<file path="config.mk">
export PLATFORM = asap7
export DESIGN_NAME = dma_obj_sched
export DESIGN_NICKNAME = d
export VERILOG_FILES = /design/src/rtl/dma_pkg.sv /design/src/rtl/dma_obj_pack.sv /design/src/rtl/dma_obj_sched.sv
export SDC_FILE = /design/constraint.sdc
export NUM_CORES = 1
export LEC_CHECK = 0
export ABC_AREA = 1
export BUFFER_PORTS_ARGS = -buffer_cell BUFx2_ASAP7_75t_R
export CORE_MARGIN = 0.75
export CORE_UTILIZATION = 55
export CORNER = TC
export DETAILED_ROUTE_END_ITERATION = 10
export PLACE_DENSITY = 0.81
export SLEW_MARGIN = 10
export SYNTH_ARGS = -nofsm -noshare
export SYNTH_HDL_FRONTEND = slang
export SYNTH_HIERARCHICAL = 1
export SYNTH_MINIMUM_KEEP_SIZE = 0
export SYNTH_SLANG_ARGS = --single-unit
</file>
<file path="constraint.sdc">
# times in ps, capacitances in fF
create_clock -name CLK20 -period 345 [get_ports CLK20]
set_input_delay 51.75 -clock CLK20 [delete_from_list [all_inputs] [get_ports CLK20]]
set_output_delay 51.75 -clock CLK20 [all_outputs]
set_load 1 [all_outputs]
</file>
<file path="src/rtl/dma_pkg.sv">
// Shared types and constants for the object DMA sequencer.
package dma_pkg;

    typedef enum logic [2:0] {
        IDLE,
        REQ,
        READ,
        WRITE,
        REL
    } dma_state_t;

    localparam logic [11:0] DEF_BASE_ADDR = 12'h000;
    localparam logic [11:0] DEF_BANK_OFS  = 12'h200;

    // Never returns less than 1 so single-entry counters still get a bit.
    function automatic int clog2(input int v);
        int r;
        r = 1;
        while ((1 << r) < v) r++;
        return r;
    endfunction

endpackage

</file>
<file path="src/rtl/dma_obj_pack.sv">
// Byte-lane packer: collects one object's bytes into a single word, byte 0 in the low lane.
module dma_obj_pack
    import dma_pkg::*;
#(
    parameter int OBJ_BYTES = 4,
    localparam int LW = clog2(OBJ_BYTES)
) (
    input  logic                   i_clk,
    input  logic                   i_rst,
    input  logic                   i_clr,
    input  logic                   i_load,
    input  logic [LW-1:0]          i_lane,
    input  logic [7:0]             i_byte,
    output logic [8*OBJ_BYTES-1:0] o_word
);

    logic [OBJ_BYTES-1:0][7:0] r_word;

    always_ff @(posedge i_clk) begin
        if (i_rst || i_clr) begin
            r_word <= '0;
        end else begin
            for (int i = 0; i < OBJ_BYTES; i++) begin
                if (i_load && (i_lane == LW'(i))) r_word[i] <= i_byte;
            end
        end
    end

    assign o_word = r_word;

endmodule

</file>
<file path="src/rtl/dma_obj_sched.sv">
// Object DMA sequencer: arm on bank write, take the Z80 bus at VB start, copy sprite RAM to the line buffer.
// Optional REQ watchdog with ERR flag enabled by defining DMA_TIMEOUT_EN.
module dma_obj_sched
    import dma_pkg::*;
#(
    parameter int          N_OBJ     = 128,
    parameter int          OBJ_BYTES = 4,
    parameter logic [11:0] BASE_ADDR = DEF_BASE_ADDR,
    parameter logic [11:0] BANK_OFS  = DEF_BANK_OFS,
    parameter int          RD_CYC    = 3,
    parameter int          TIMEOUT   = 4096,
    localparam int OAW = clog2(N_OBJ),
    localparam int BW  = clog2(OBJ_BYTES),
    localparam int CW  = clog2(RD_CYC + 1)
) (
    input  logic                   CLK20,
    input  logic                   RESET,
    input  logic                   VB,
    input  logic                   DWRBKn,
    input  logic [7:0]             DD_IN,
    input  logic                   BUSAK_n,
    output logic                   BUSRQn,
    output logic [11:0]            AD_OUT,
    output logic                   AD_OE,
    output logic                   RDn,
    output logic                   OBJ_WE,
    output logic [OAW-1:0]         OBJ_ADDR,
    output logic [8*OBJ_BYTES-1:0] OBJ_DATA,
    output logic                   BUSY,
    output logic                   DONE,
    output logic                   ERR
);

    localparam logic [OAW-1:0] LAST_OBJ  = OAW'(N_OBJ - 1);
    localparam logic [BW-1:0]  LAST_BYTE = BW'(OBJ_BYTES - 1);
    localparam logic [CW-1:0]  RD_LAST   = CW'(RD_CYC - 1);
    localparam logic [CW-1:0]  RD_GAP    = CW'(RD_CYC);

    dma_state_t     r_state, w_state_nx;
    logic           r_dwr_q, r_vb_q, r_armed, r_bank_arm, r_bank, r_done;
    logic [OAW-1:0] r_obj;
    logic [BW-1:0]  r_byte;
    logic [CW-1:0]  r_rd;
    logic           w_arm, w_start, w_xfer, w_go, w_load, w_tmo, w_abort;
    logic [11:0]    w_addr;

    assign w_arm   = r_dwr_q & ~DWRBKn;
    assign w_start = VB & ~r_vb_q & r_armed & (r_state == IDLE);
    assign w_xfer  = (r_state == READ) || (r_state == WRITE);
    // Progress only while the bus is actually granted; otherwise everything holds.
    assign w_go    = w_xfer & ~BUSAK_n;
    assign w_load  = w_go && (r_state == READ) && (r_rd == RD_LAST);
    assign w_addr  = BASE_ADDR + (r_bank ? BANK_OFS : 12'h000)
                   + 12'(int'(r_obj) * OBJ_BYTES) + 12'(r_byte);

`ifdef DMA_TIMEOUT_EN
    localparam int TW = clog2(TIMEOUT);
    logic [TW-1:0] r_tmo_cnt;
    logic          r_err, r_abort;

    assign w_tmo = (r_state == REQ) && BUSAK_n && (r_tmo_cnt == TW'(TIMEOUT - 1));

    always_ff @(posedge CLK20) begin
        if (RESET) begin
            r_tmo_cnt <= '0;
            r_err     <= 1'b0;
            r_abort   <= 1'b0;
        end else begin
            if (r_state != REQ)  r_tmo_cnt <= '0;
            else if (BUSAK_n)    r_tmo_cnt <= r_tmo_cnt + 1'b1;
            if (w_tmo) begin
                r_err   <= 1'b1;
                r_abort <= 1'b1;
            end else if (w_start) begin
                r_abort <= 1'b0;
            end
            if (w_arm) r_err <= 1'b0;
        end
    end

    assign w_abort = r_abort;
    assign ERR     = r_err;
`else
    localparam int tmo_unused = TIMEOUT;
    assign w_tmo   = 1'b0;
    assign w_abort = 1'b0;
    assign ERR     = 1'b0;
`endif

    always_ff @(posedge CLK20) begin
        if (RESET) r_state <= IDLE;
        else       r_state <= w_state_nx;
    end

    always_comb begin
        w_state_nx = r_state;
        case (r_state)
            IDLE:  if (w_start) w_state_nx = REQ;
            REQ: begin
                if (!BUSAK_n)   w_state_nx = READ;
                else if (w_tmo) w_state_nx = REL;
            end
            READ:  if (w_go && (r_rd == RD_GAP) && (r_byte == LAST_BYTE)) w_state_nx = WRITE;
            WRITE: if (w_go) w_state_nx = (r_obj == LAST_OBJ) ? REL : READ;
            REL:   if (BUSAK_n) w_state_nx = IDLE;
            default: w_state_nx = IDLE;
        endcase
    end

    always_ff @(posedge CLK20) begin
        if (RESET) begin
            r_dwr_q    <= 1'b1;
            r_vb_q     <= 1'b0;
            r_armed    <= 1'b0;
            r_bank_arm <= 1'b0;
            r_bank     <= 1'b0;
            r_done     <= 1'b0;
            r_obj      <= '0;
            r_byte     <= '0;
            r_rd       <= '0;
        end else begin
            r_dwr_q <= DWRBKn;
            r_vb_q  <= VB;
            r_done  <= (r_state == REL) && BUSAK_n && !w_abort;
            // Start consumes the arm; an arm in the same cycle re-arms for the next frame.
            if (w_start) begin
                r_armed <= 1'b0;
                r_bank  <= r_bank_arm;
            end
            if (w_arm) begin
                r_armed    <= 1'b1;
                r_bank_arm <= DD_IN[0];
            end
            if (w_start) begin
                r_obj  <= '0;
                r_byte <= '0;
                r_rd   <= '0;
            end else if (w_go) begin
                if (r_state == READ) begin
                    if (r_rd == RD_GAP) begin
                        r_rd <= '0;
                        if (r_byte != LAST_BYTE) r_byte <= r_byte + 1'b1;
                    end else begin
                        r_rd <= r_rd + 1'b1;
                    end
                end else begin
                    r_byte <= '0;
                    r_obj  <= (r_obj == LAST_OBJ) ? '0 : r_obj + 1'b1;
                end
            end
        end
    end

    dma_obj_pack #(.OBJ_BYTES(OBJ_BYTES)) u_pack (
        .i_clk  (CLK20),
        .i_rst  (RESET),
        .i_clr  (w_start),
        .i_load (w_load),
        .i_lane (r_byte),
        .i_byte (DD_IN),
        .o_word (OBJ_DATA)
    );

    assign BUSRQn   = !((r_state == REQ) || w_xfer);
    assign AD_OE    = w_go;
    assign RDn      = !(w_go && (r_state == READ) && (r_rd != RD_GAP));
    assign OBJ_WE   = w_go && (r_state == WRITE);
    assign OBJ_ADDR = r_obj;
    assign AD_OUT   = w_xfer ? w_addr : 12'h000;
    assign BUSY     = (r_state != IDLE);
    assign DONE     = r_done;

endmodule

</file>
==> impl_results.md, run 1 <==
- Maximum capacitance violations: 0
- Placed Cells: 461
- Clock Sinks: 52
- H-tree levels: 2
- Hold Path Class: in2reg
- Crit Path Max Fanout: 9
- Largest net degree at the start of global routing: 25
- Wirelength per Cell: about 1.5 um
- Clk network pwr share: 36.8%
- Rows: 32
- Hold Slack: 7.62 ps
- Fmax: 3200 MHz
- Commonest non-fill, non-tap cells in the layout: BUFx2, INVx1, DFFHQNx1, OAI21x1, AOI21x1
- Final setup viols: 0
- R2R depth: 8
- RSZ-0062 raised after global routing: false
- Hold_buf cts: 0
- Syn Area/Cell: about 0.13 um2
- Post-synthesis async set-or-reset flop share: 0%
- Critical Path Sink: u_pack/o_word[20]$_SDFFE_PP0P_
- Slew HR: 60.8%
- PortBufs: between 60 and 70
- Crit share post-route: 90.6%
- Worst setup EP type: flip-flop
- Postcts setup bufs: 0
- WL final: 726 um
- Drt pass-1 iters: 3
- Sw Share: 26.1%
- Worst VDD drop: 3290 uV
- Status: completed
- Top post-synthesis cells by area: DFFHQNx1, OAI21x1, AOI21x1
- # diodes: 0
- Comb power frac: roughly 14%
- Synth cell types: 33
- Die height: 10.4 um
- Post-CTS sizing: 0
- Num CTS Buffers: 5
- Mapped cell area: 43.6 um2
- Worst skew pair latency: 59 ps
- Initial core utilization: 57.0%
- Die footprint: ~110 um2
- DRC Markers: 0
- Register area: approximately 15 um2
- Gr ovfl total: 0
- Top_reg_cell synth: DFFHQNx1
- Via count: between 2000 and 3000
- Crit Reg-Reg Endpoint: u_pack/o_word[20]$_SDFFE_PP0P_
- Vias in the first global route: 2871
- Final worst-path setup slack: 32.6 ps
- WL M2: 280 um
- Final net count: around 420
- NetSw: around 100 uW
- Area share of the largest cell type after synthesis: about a third
- DR iter-0 viols: 77
- CP Launch Point: r_state[1]$_SDFFE_PP0P_
- Worst Path Required: approximately 400 ps
- Share of post-route cells with drive strength above 1: 29.9%
- Pint: ~280 uW
- Syn Inst Count: 342
- Pwr/cell area: 7450 mW/mm2
- First-pass GRT wire length: 1260 um
- Hold path startpoint: VB
- DRT antenna net count: 0
- Critical path start-end classification: reg2reg
- Slew @ Worst Pin: between 100 and 150 ps
- Syn-to-layout area delta: 14.8%
- GRT Total Usage: 8.77%
- Commonest non-fill, non-tap cell in the layout: BUFx2
- Multi-input logic area: between 20 and 25 um2
- Final Power: 373 uW
- Clk_skew: 6.21 ps
- Crit start category: flip-flop
- Max-slew violations: 0
- Clk root buf: BUFx2
- Pre-CTS setup slack: 15.8 ps
- Via/cell ratio: around 6
- Fillers: 438
- M3 wire length: 367 um
- Top Layer Used: M5
- Seq pwr share: 48.8%
- R2r setup slk: roughly 33 ps
- #FFs+latches synth: 52
- Dpl hpwl: 568 um
- CTS Buffer Depth: 2
- M4 WL: 60 um
- Non-filler instance count after layout: 469
- Critical Path AT: 357 ps
- I/O pins: 71
- Synth warn: 33
- Hold Vio Cnt, Final: 0
- Die Wd: 10.4 um
- Cell taking the most area after synthesis: DFFHQNx1
- Core Region: approximately 77 um2
- Worst-path clk slew: around 47 ps
- Setup TNS: 0 ps
- Sequential area share after synthesis: between 30% and 40%
- Final min period: approximately 310 ps
- Reg2reg start: r_state[1]$_SDFFE_PP0P_
- Gpl congestion: approximately 0.52
- CTS tree: built
- P_leak: roughly 0.046 uW
-- logic make-up after synthesis --
| logic type | share of synthesized area (%) |
|---|---|
| buffers and inverters | 12.5 |
| AOI/OAI and AO/OA | 22.3 |
| xor gates and xnor gates | 0.401 |
| DFF | 34.8 |
| and+or+nand+nor | 29.9 |
| other | 0.100 |
-- synthesized netlist by cell type, types with 7 or more instances --
cell type and n:
AND2x2 11, BUFx2 7, NAND3x1 23, NOR2x2 7
INVx1 60, DFFHQNx1 52, AO21x1 7, NOR2x1 23
AOI21x1 35, AND3x1 16, OAI21x1 36, NAND2x1 20
-- critical path: stages (launching register included) --
cell and delay, ps:
DFFHQNx1 66, INVx2 15, NAND3x1 17, NOR2x1 23, AND3x1 62, NAND2x2 42, NOR2x2 38, NAND2x1 18
AOI21x1 15
-- final cells by class --
class                           instances  area share (%)
Multi-Input combinational cell        201            45.8
Sequential cell                        52            30.3
Timing Repair Buffer                   73            10.8
Inverter                               68            6.38
Tap cell                               64            3.73
Clock buffer                            8            2.71
Tie cell                                3           0.262
-- layer usage --
layer  up-vias  global-route usage (%)
M1        1191                       -
M2        1460                    18.6
M3         131                    18.5
M4          32                    3.48
M5           0                    1.93
M6           0                       0
M7           -                       0
-- stage by stage --
step                utilization, %  instance area, um2
floorplan                        -                43.7
global placement              63.6                48.7
detailed placement            63.6                48.7
CTS                           65.4                50.0
global route                  65.4                50.0
finish                        65.4                50.0
-- worst min path at each step --
| stage | to | cells after the start |
|---|---|---|
| floorplan | OBJ_ADDR[6]$_SDFFE_PP0P_ | 1 |
| global placement | OBJ_ADDR[6]$_SDFFE_PP0P_ | 1 |
| detailed placement | OBJ_ADDR[6]$_SDFFE_PP0P_ | 1 |
| CTS | r_vb_q$_SDFF_PP0_ | 3 |
| global route | r_vb_q$_SDFF_PP0_ | 3 |
| finish | r_vb_q$_SDFF_PP0_ | 3 |
-- power by group through the flow --
stage	clock network (uW)	registers (uW)	logic [uW]
after global placement	0	190	53.5
after detailed placement	0	190	53.6
after CTS	138	182	53.8
after floorplan	0	190	44.8
final	137	182	53.4
after global routing	144	182	56.5
-- state kept, by name (all words and copies together) (netlist names) --
name and cells:
u_pack/o_word 32, OBJ_ADDR 7, r_state 3, r_byte 2
r_rd 2, DONE 1, r_armed 1, r_bank 1
r_bank_arm 1, r_dwr_q 1, r_vb_q 1
Power figures use the tool's default switching activity.
==> inputs of run 2 (changes only) <==
==> constraint.sdc (replaced) <==
# times in ps, capacitances in fF
create_clock -name CLK20 -period 340 [get_ports CLK20]
set_input_delay 51 -clock CLK20 [delete_from_list [all_inputs] [get_ports CLK20]]
set_output_delay 51 -clock CLK20 [all_outputs]
set_load 1 [all_outputs]
==> run 2 against run 1 <==
Routed wire length fell by 1.1%; worst hold slack gained 2.4 ps; combinational power up 1%.
==> impl_results.md, run 2 (synthesis results as in run 1) <==
- Postcts setup bufs: 0
- I/O pins: 71
- Rows: 32
- Crit start category: flip-flop
- Via/cell ratio: 6.12
- Clk_skew: 5.72 ps
- Maximum capacitance violations: 0
- Die height: 10.4 um
- Reg2reg start: r_state[1]$_SDFFE_PP0P_
- Dpl hpwl: 563 um
- CTS tree: built
- Pre-CTS setup slack: 11.7 ps
- Comb power frac: roughly 15%
- Worst VDD drop: 3290 uV
- Critical path start-end classification: reg2reg
- Pwr/cell area: 7090 mW/mm2
- Critical Path Sink: u_pack/o_word[22]$_SDFFE_PP0P_
- First-pass GRT wire length: roughly 1200 um
- Crit share post-route: 91.2%
- Clock Sinks: 52
- R2r setup slk: 30 ps
- Slew HR: 61.1%
- Final min period: 310 ps
- Fmax: about 3200 MHz
- Post-CTS sizing: 0
- Num CTS Buffers: 5
- H-tree levels: 2
- Worst setup EP type: flip-flop
- P_leak: between 0.04 and 0.05 uW
- Sw Share: 27.0%
- Clk root buf: BUFx2
- Die Wd: around 10 um
- Share of post-route cells with drive strength above 1: 29.7%
- Gpl congestion: 0.527
- Crit path cell chain: INVx2 > NAND3x1 > NOR2x1 > AND3x1 > NAND2x2 > NOR2x2 > NAND2x1 > AOI21x1
- Hold Vio Cnt, Final: 0
- Largest net degree at the start of global routing: 25
- Slew @ Worst Pin: 124 ps
- Max-slew violations: 0
- NetSw: between 90 and 100 uW
- WL final: between 700 and 800 um
- # diodes: 0
- RSZ-0062 raised after global routing: false
- Hold_buf cts: 0
- Setup TNS: 0 ps
- DR iter-0 viols: 19
- CTS Buffer Depth: 2
- Die footprint: 108 um2
- Vias in the first global route: 2783
- Worst-path clk slew: 43 ps
- Hold Path Class: in2reg
- Wirelength per Cell: 1.53 um
- GRT Total Usage: 8.28%
- Worst skew pair latency: about 58 ps
- Commonest non-fill, non-tap cell in the layout: BUFx2
- Hold Slack: 10.1 ps
- PortBufs: 67
- Seq pwr share: 52.4%
- Gr ovfl total: 0
- Core Region: between 70 and 80 um2
- CP Launch Point: r_state[1]$_SDFFE_PP0P_
- Clk network pwr share: around a third
- Crit Path Max Fanout: 9
- Pint: 257 uW
- Worst stage delay on the critical path: 64 ps
- Final setup viols: 0
- Syn-to-layout area delta: 14.0%
- Drt pass-1 iters: 3
- Status: completed
- Crit Reg-Reg Endpoint: u_pack/o_word[22]$_SDFFE_PP0P_
- DRT antenna net count: 0
- Worst Path Required: 384 ps
- Final worst-path setup slack: 30.1 ps
- Commonest non-fill, non-tap cells in the layout: BUFx2, INVx1, DFFHQNx1, OAI21x1, AOI21x1
- R2R depth: 8
- Max reg flops: 32
- Initial core utilization: between 50% and 60%
- Final net count: 417
- Via count: 2866
- Slowest cell on the critical path: DFFHQNx1
- Critical Path AT: roughly 350 ps
- DRC Markers: 0
==> run 2: power groups by stage <==
stage                     registers, uW  logic [uW]  clock network [uW]
after detailed placement            193        54.5                   0
after global placement              193        54.1                   0
after floorplan                     193        45.5                   0
after global routing                185        57.1                 119
after CTS                           185        54.6                 114
final                               185        54.2                 114
==> run 2: per-layer routing <==
layer | wire [um] | share of wire [%] | up-vias | GRT usage, %
M3 | 347 | 48 | 149 | 17.0
M4 | 67 | 9.3 | 30 | 3.33
M2 | 282 | 39 | 1496 | 17.9
M5 | 21 | 2.9 | 0 | 2.04
M7 | 0 | 0 | - | 0
M1 | - | - | 1191 | -
M6 | 0 | 0 | 0 | 0
==> run 2: final cells by class <==
cell class                      count  area [um2]
Sequential cell                    52        15.2
Inverter                           68        3.19
Clock buffer                        7        1.01
Tap cell                           64        1.87
Multi-Input combinational cell    201        22.9
Fill cell                         440        26.8
Tie cell                            3       0.131
Timing Repair Buffer               73        5.41
==> run 2: per-stage QoR <==
| stage | power (uW) | utilization [%] | area, um2 | instances |
|---|---|---|---|---|
| floorplan | 238 | - | 43.7 | 344 |
| global route | 361 | 64.9 | 49.7 | 468 |
| global placement | 247 | 63.6 | 48.7 | 461 |
| finish | 352 | 64.9 | 49.7 | 468 |
| detailed placement | 248 | 63.6 | 48.7 | 461 |
| CTS | 353 | 64.9 | 49.7 | 468 |
==> run 2: how the worst min path moves through the flow <==
stage,endpoint,slack [ps],start,cells past startpoint
after global placement,OBJ_ADDR[6]$_SDFFE_PP0P_,53,OBJ_ADDR[6]$_SDFFE_PP0P_,1
after detailed placement,OBJ_ADDR[6]$_SDFFE_PP0P_,53,OBJ_ADDR[6]$_SDFFE_PP0P_,1
after CTS,r_vb_q$_SDFF_PP0_,9,VB,3
after global routing,r_vb_q$_SDFF_PP0_,8,VB,3
final,r_vb_q$_SDFF_PP0_,10,VB,3
after floorplan,OBJ_ADDR[6]$_SDFFE_PP0P_,51,OBJ_ADDR[6]$_SDFFE_PP0P_,1
==> run 2: worst max-delay path, delay by kind of cell, from the launching register on <==
kind,cells,cell delay [ps]
and+or+nand+nor,6,200
AOI/OAI and AO/OA,1,14
DFF,1,64
buffers and inverters,1,14
==> inputs of run 3 (changes only) <==
--- a/config.mk
+++ b/config.mk
@@ -7,6 +7,7 @@
 export LEC_CHECK = 0
 export ABC_AREA = 1
 export BUFFER_PORTS_ARGS = -buffer_cell BUFx2_ASAP7_75t_R
+export CORE_ASPECT_RATIO = 1.75
 export CORE_MARGIN = 0.75
 export CORE_UTILIZATION = 55
 export CORNER = TC
==> run 3 against run 2 <==
Clock power fell by 15%; via count fell by 0.42%; register-to-register slack about the same; cell area up 0.85%; critical path type unchanged; largest cell class unchanged.
==> impl_results.md, run 3 (synthesis results as in run 1) <==
- Fmax: between 3000 and 4000 MHz
- Fillers: 447
- DRC Markers: 0
- Wirelength per Cell: 1.50 um
- Final net count: 417
- Max reg flops: 32
- Commonest non-fill, non-tap cells in the layout: BUFx2, INVx1, DFFHQNx1, OAI21x1, AOI21x1
- First-pass GRT wire length: between 1000 and 1500 um
- Pwr/cell area: 6710 mW/mm2
- Critical path start-end classification: reg2reg
- Sw Share: between 20 and 30%
- Share of post-route cells with drive strength above 1: 29.7%
- Hold Vio Cnt, Final: 0
- Final min period: 309 ps
- I/O pins: between 70 and 80
- GRT Total Usage: 8.73%
- Worst skew pair latency: 58 ps
- Max-slew violations: 0
- Status: completed
- # diodes: 0
- P_leak: roughly 0.045 uW
- RSZ-0062 raised after global routing: false
- Clock Sinks: 52
- Die height: about 13 um
- Reg2reg start: r_state[2]$_SDFFE_PP0P_
- R2r setup slk: 31 ps
- Maximum capacitance violations: 0
- Via/cell ratio: slightly below 6
- Slew @ Worst Pin: ~120 ps
- Commonest non-fill, non-tap cell in the layout: BUFx2
- Syn-to-layout area delta: 15.0%
- NetSw: 92.8 uW
- Critical Path AT: 363 ps
- Hold Path Class: in2reg
- Worst-path clk slew: 26 ps
- Hold_buf cts: 0
- Clk_skew: 3.07 ps
- Setup TNS: 0 ps
- Pint: 243 uW
- Crit share post-route: 91.0%
- Comb power frac: 16.3%
- Post-CTS sizing: 0
- Gpl congestion: 0.550
- Worst Path Required: 393 ps
- Drt pass-1 iters: 2
- Rows: 43
- Initial core utilization: between 50% and 60%
- Final setup viols: 0
- DP Area: 49.3 um2
- Via count: about 2900
- DRT antenna net count: 0
- Core Region: 77.7 um2
- Seq pwr share: approximately 55%
- Die Wd: 8.23 um
- CP Launch Point: r_state[2]$_SDFFE_PP0P_
- CTS Buffer Depth: 2
- WL final: 735 um
- Num CTS Buffers: 5
- Worst VDD drop: about 2400 uV
- Die footprint: 109 um2
- Slew HR: approximately 62%
- Clk root buf: BUFx4
- Final Instance Area: approximately 50 um2
- PortBufs: between 60 and 70
- Crit start category: flip-flop
- Dpl hpwl: 590 um
- Critical Path Sink: u_pack/o_word[21]$_SDFFE_PP0P_
- Clk network pwr share: 28.7%
- Crit Path Max Fanout: 9
- DR iter-0 viols: 52
- Vias in the first global route: 2802
- Worst setup EP type: flip-flop
- Postcts setup bufs: 0
- Gr ovfl total: 0
- CTS tree: built
- H-tree levels: 2
- R2R depth: 7
- Crit Reg-Reg Endpoint: u_pack/o_word[21]$_SDFFE_PP0P_
- Largest net degree at the start of global routing: 25
## run 3: cell type report
type                       count  area [um2]  share of cell area, %
clock buffer                   7       0.787                   1.57
tap                           86        2.51                   5.00
timing repair buffer          73        5.41                   10.8
inverter                      68        3.19                   6.37
sequential                    52        15.2                   30.3
multi-input combinational    201        22.9                   45.7
tie                            3       0.131                  0.262
## run 3: worst min path at each step
stage	start	to	cells after the start
final	VB	r_vb_q$_SDFF_PP0_	3
after global placement	OBJ_ADDR[6]$_SDFFE_PP0P_	OBJ_ADDR[6]$_SDFFE_PP0P_	1
after detailed placement	OBJ_ADDR[6]$_SDFFE_PP0P_	OBJ_ADDR[6]$_SDFFE_PP0P_	1
after global routing	VB	r_vb_q$_SDFF_PP0_	3
after floorplan	OBJ_ADDR[6]$_SDFFE_PP0P_	OBJ_ADDR[6]$_SDFFE_PP0P_	1
after CTS	VB	r_vb_q$_SDFF_PP0_	3
## run 3: stage by stage
stage / worst slack [ps] / util (%) / power [uW] / hold WS, ps / std cells
finish: 30.5 / 64.5 / 336 / 13.0 / 490
global route: 20.1 / 64.5 / 346 / 12.1 / 490
CTS: 31.1 / 64.5 / 338 / 12.0 / 490
detailed placement: 10.7 / 63.4 / 248 / 53.8 / 483
global placement: 17.8 / 63.4 / 248 / 52.7 / 483
floorplan: 26.0 / - / 238 / 51.4 / 344
## run 3: critical path: stages, from the launching register on
cell and delay [ps]:
DFFHQNx1 68, NAND3x1 36, NOR2x1 27, AND3x1 46
NAND2x2 48, NOR2x2 39, NAND2x1 26, AOI21x1 12
## run 3: metal layers
metal  GRT usage, %  vias to the layer above  wire (um)
M7                0                        -          0
M3             20.1                      112        410
M2             16.1                     1512        247
M6                0                        0          0
M4             2.71                       39         49
M5             3.07                        0         27
M1                -                     1191          -
## run 3: power groups by stage
stage | Combinational, uW | Clock, uW | Sequential (uW)
3_5_place_dp | 54.8 | 0 | 193
4_1_cts | 55.0 | 98.0 | 185
5_1_grt | 57.4 | 104 | 185
3_3_place_gp | 54.5 | 0 | 193
2_1_floorplan | 45.5 | 0 | 193
6_report | 54.7 | 96.5 | 185
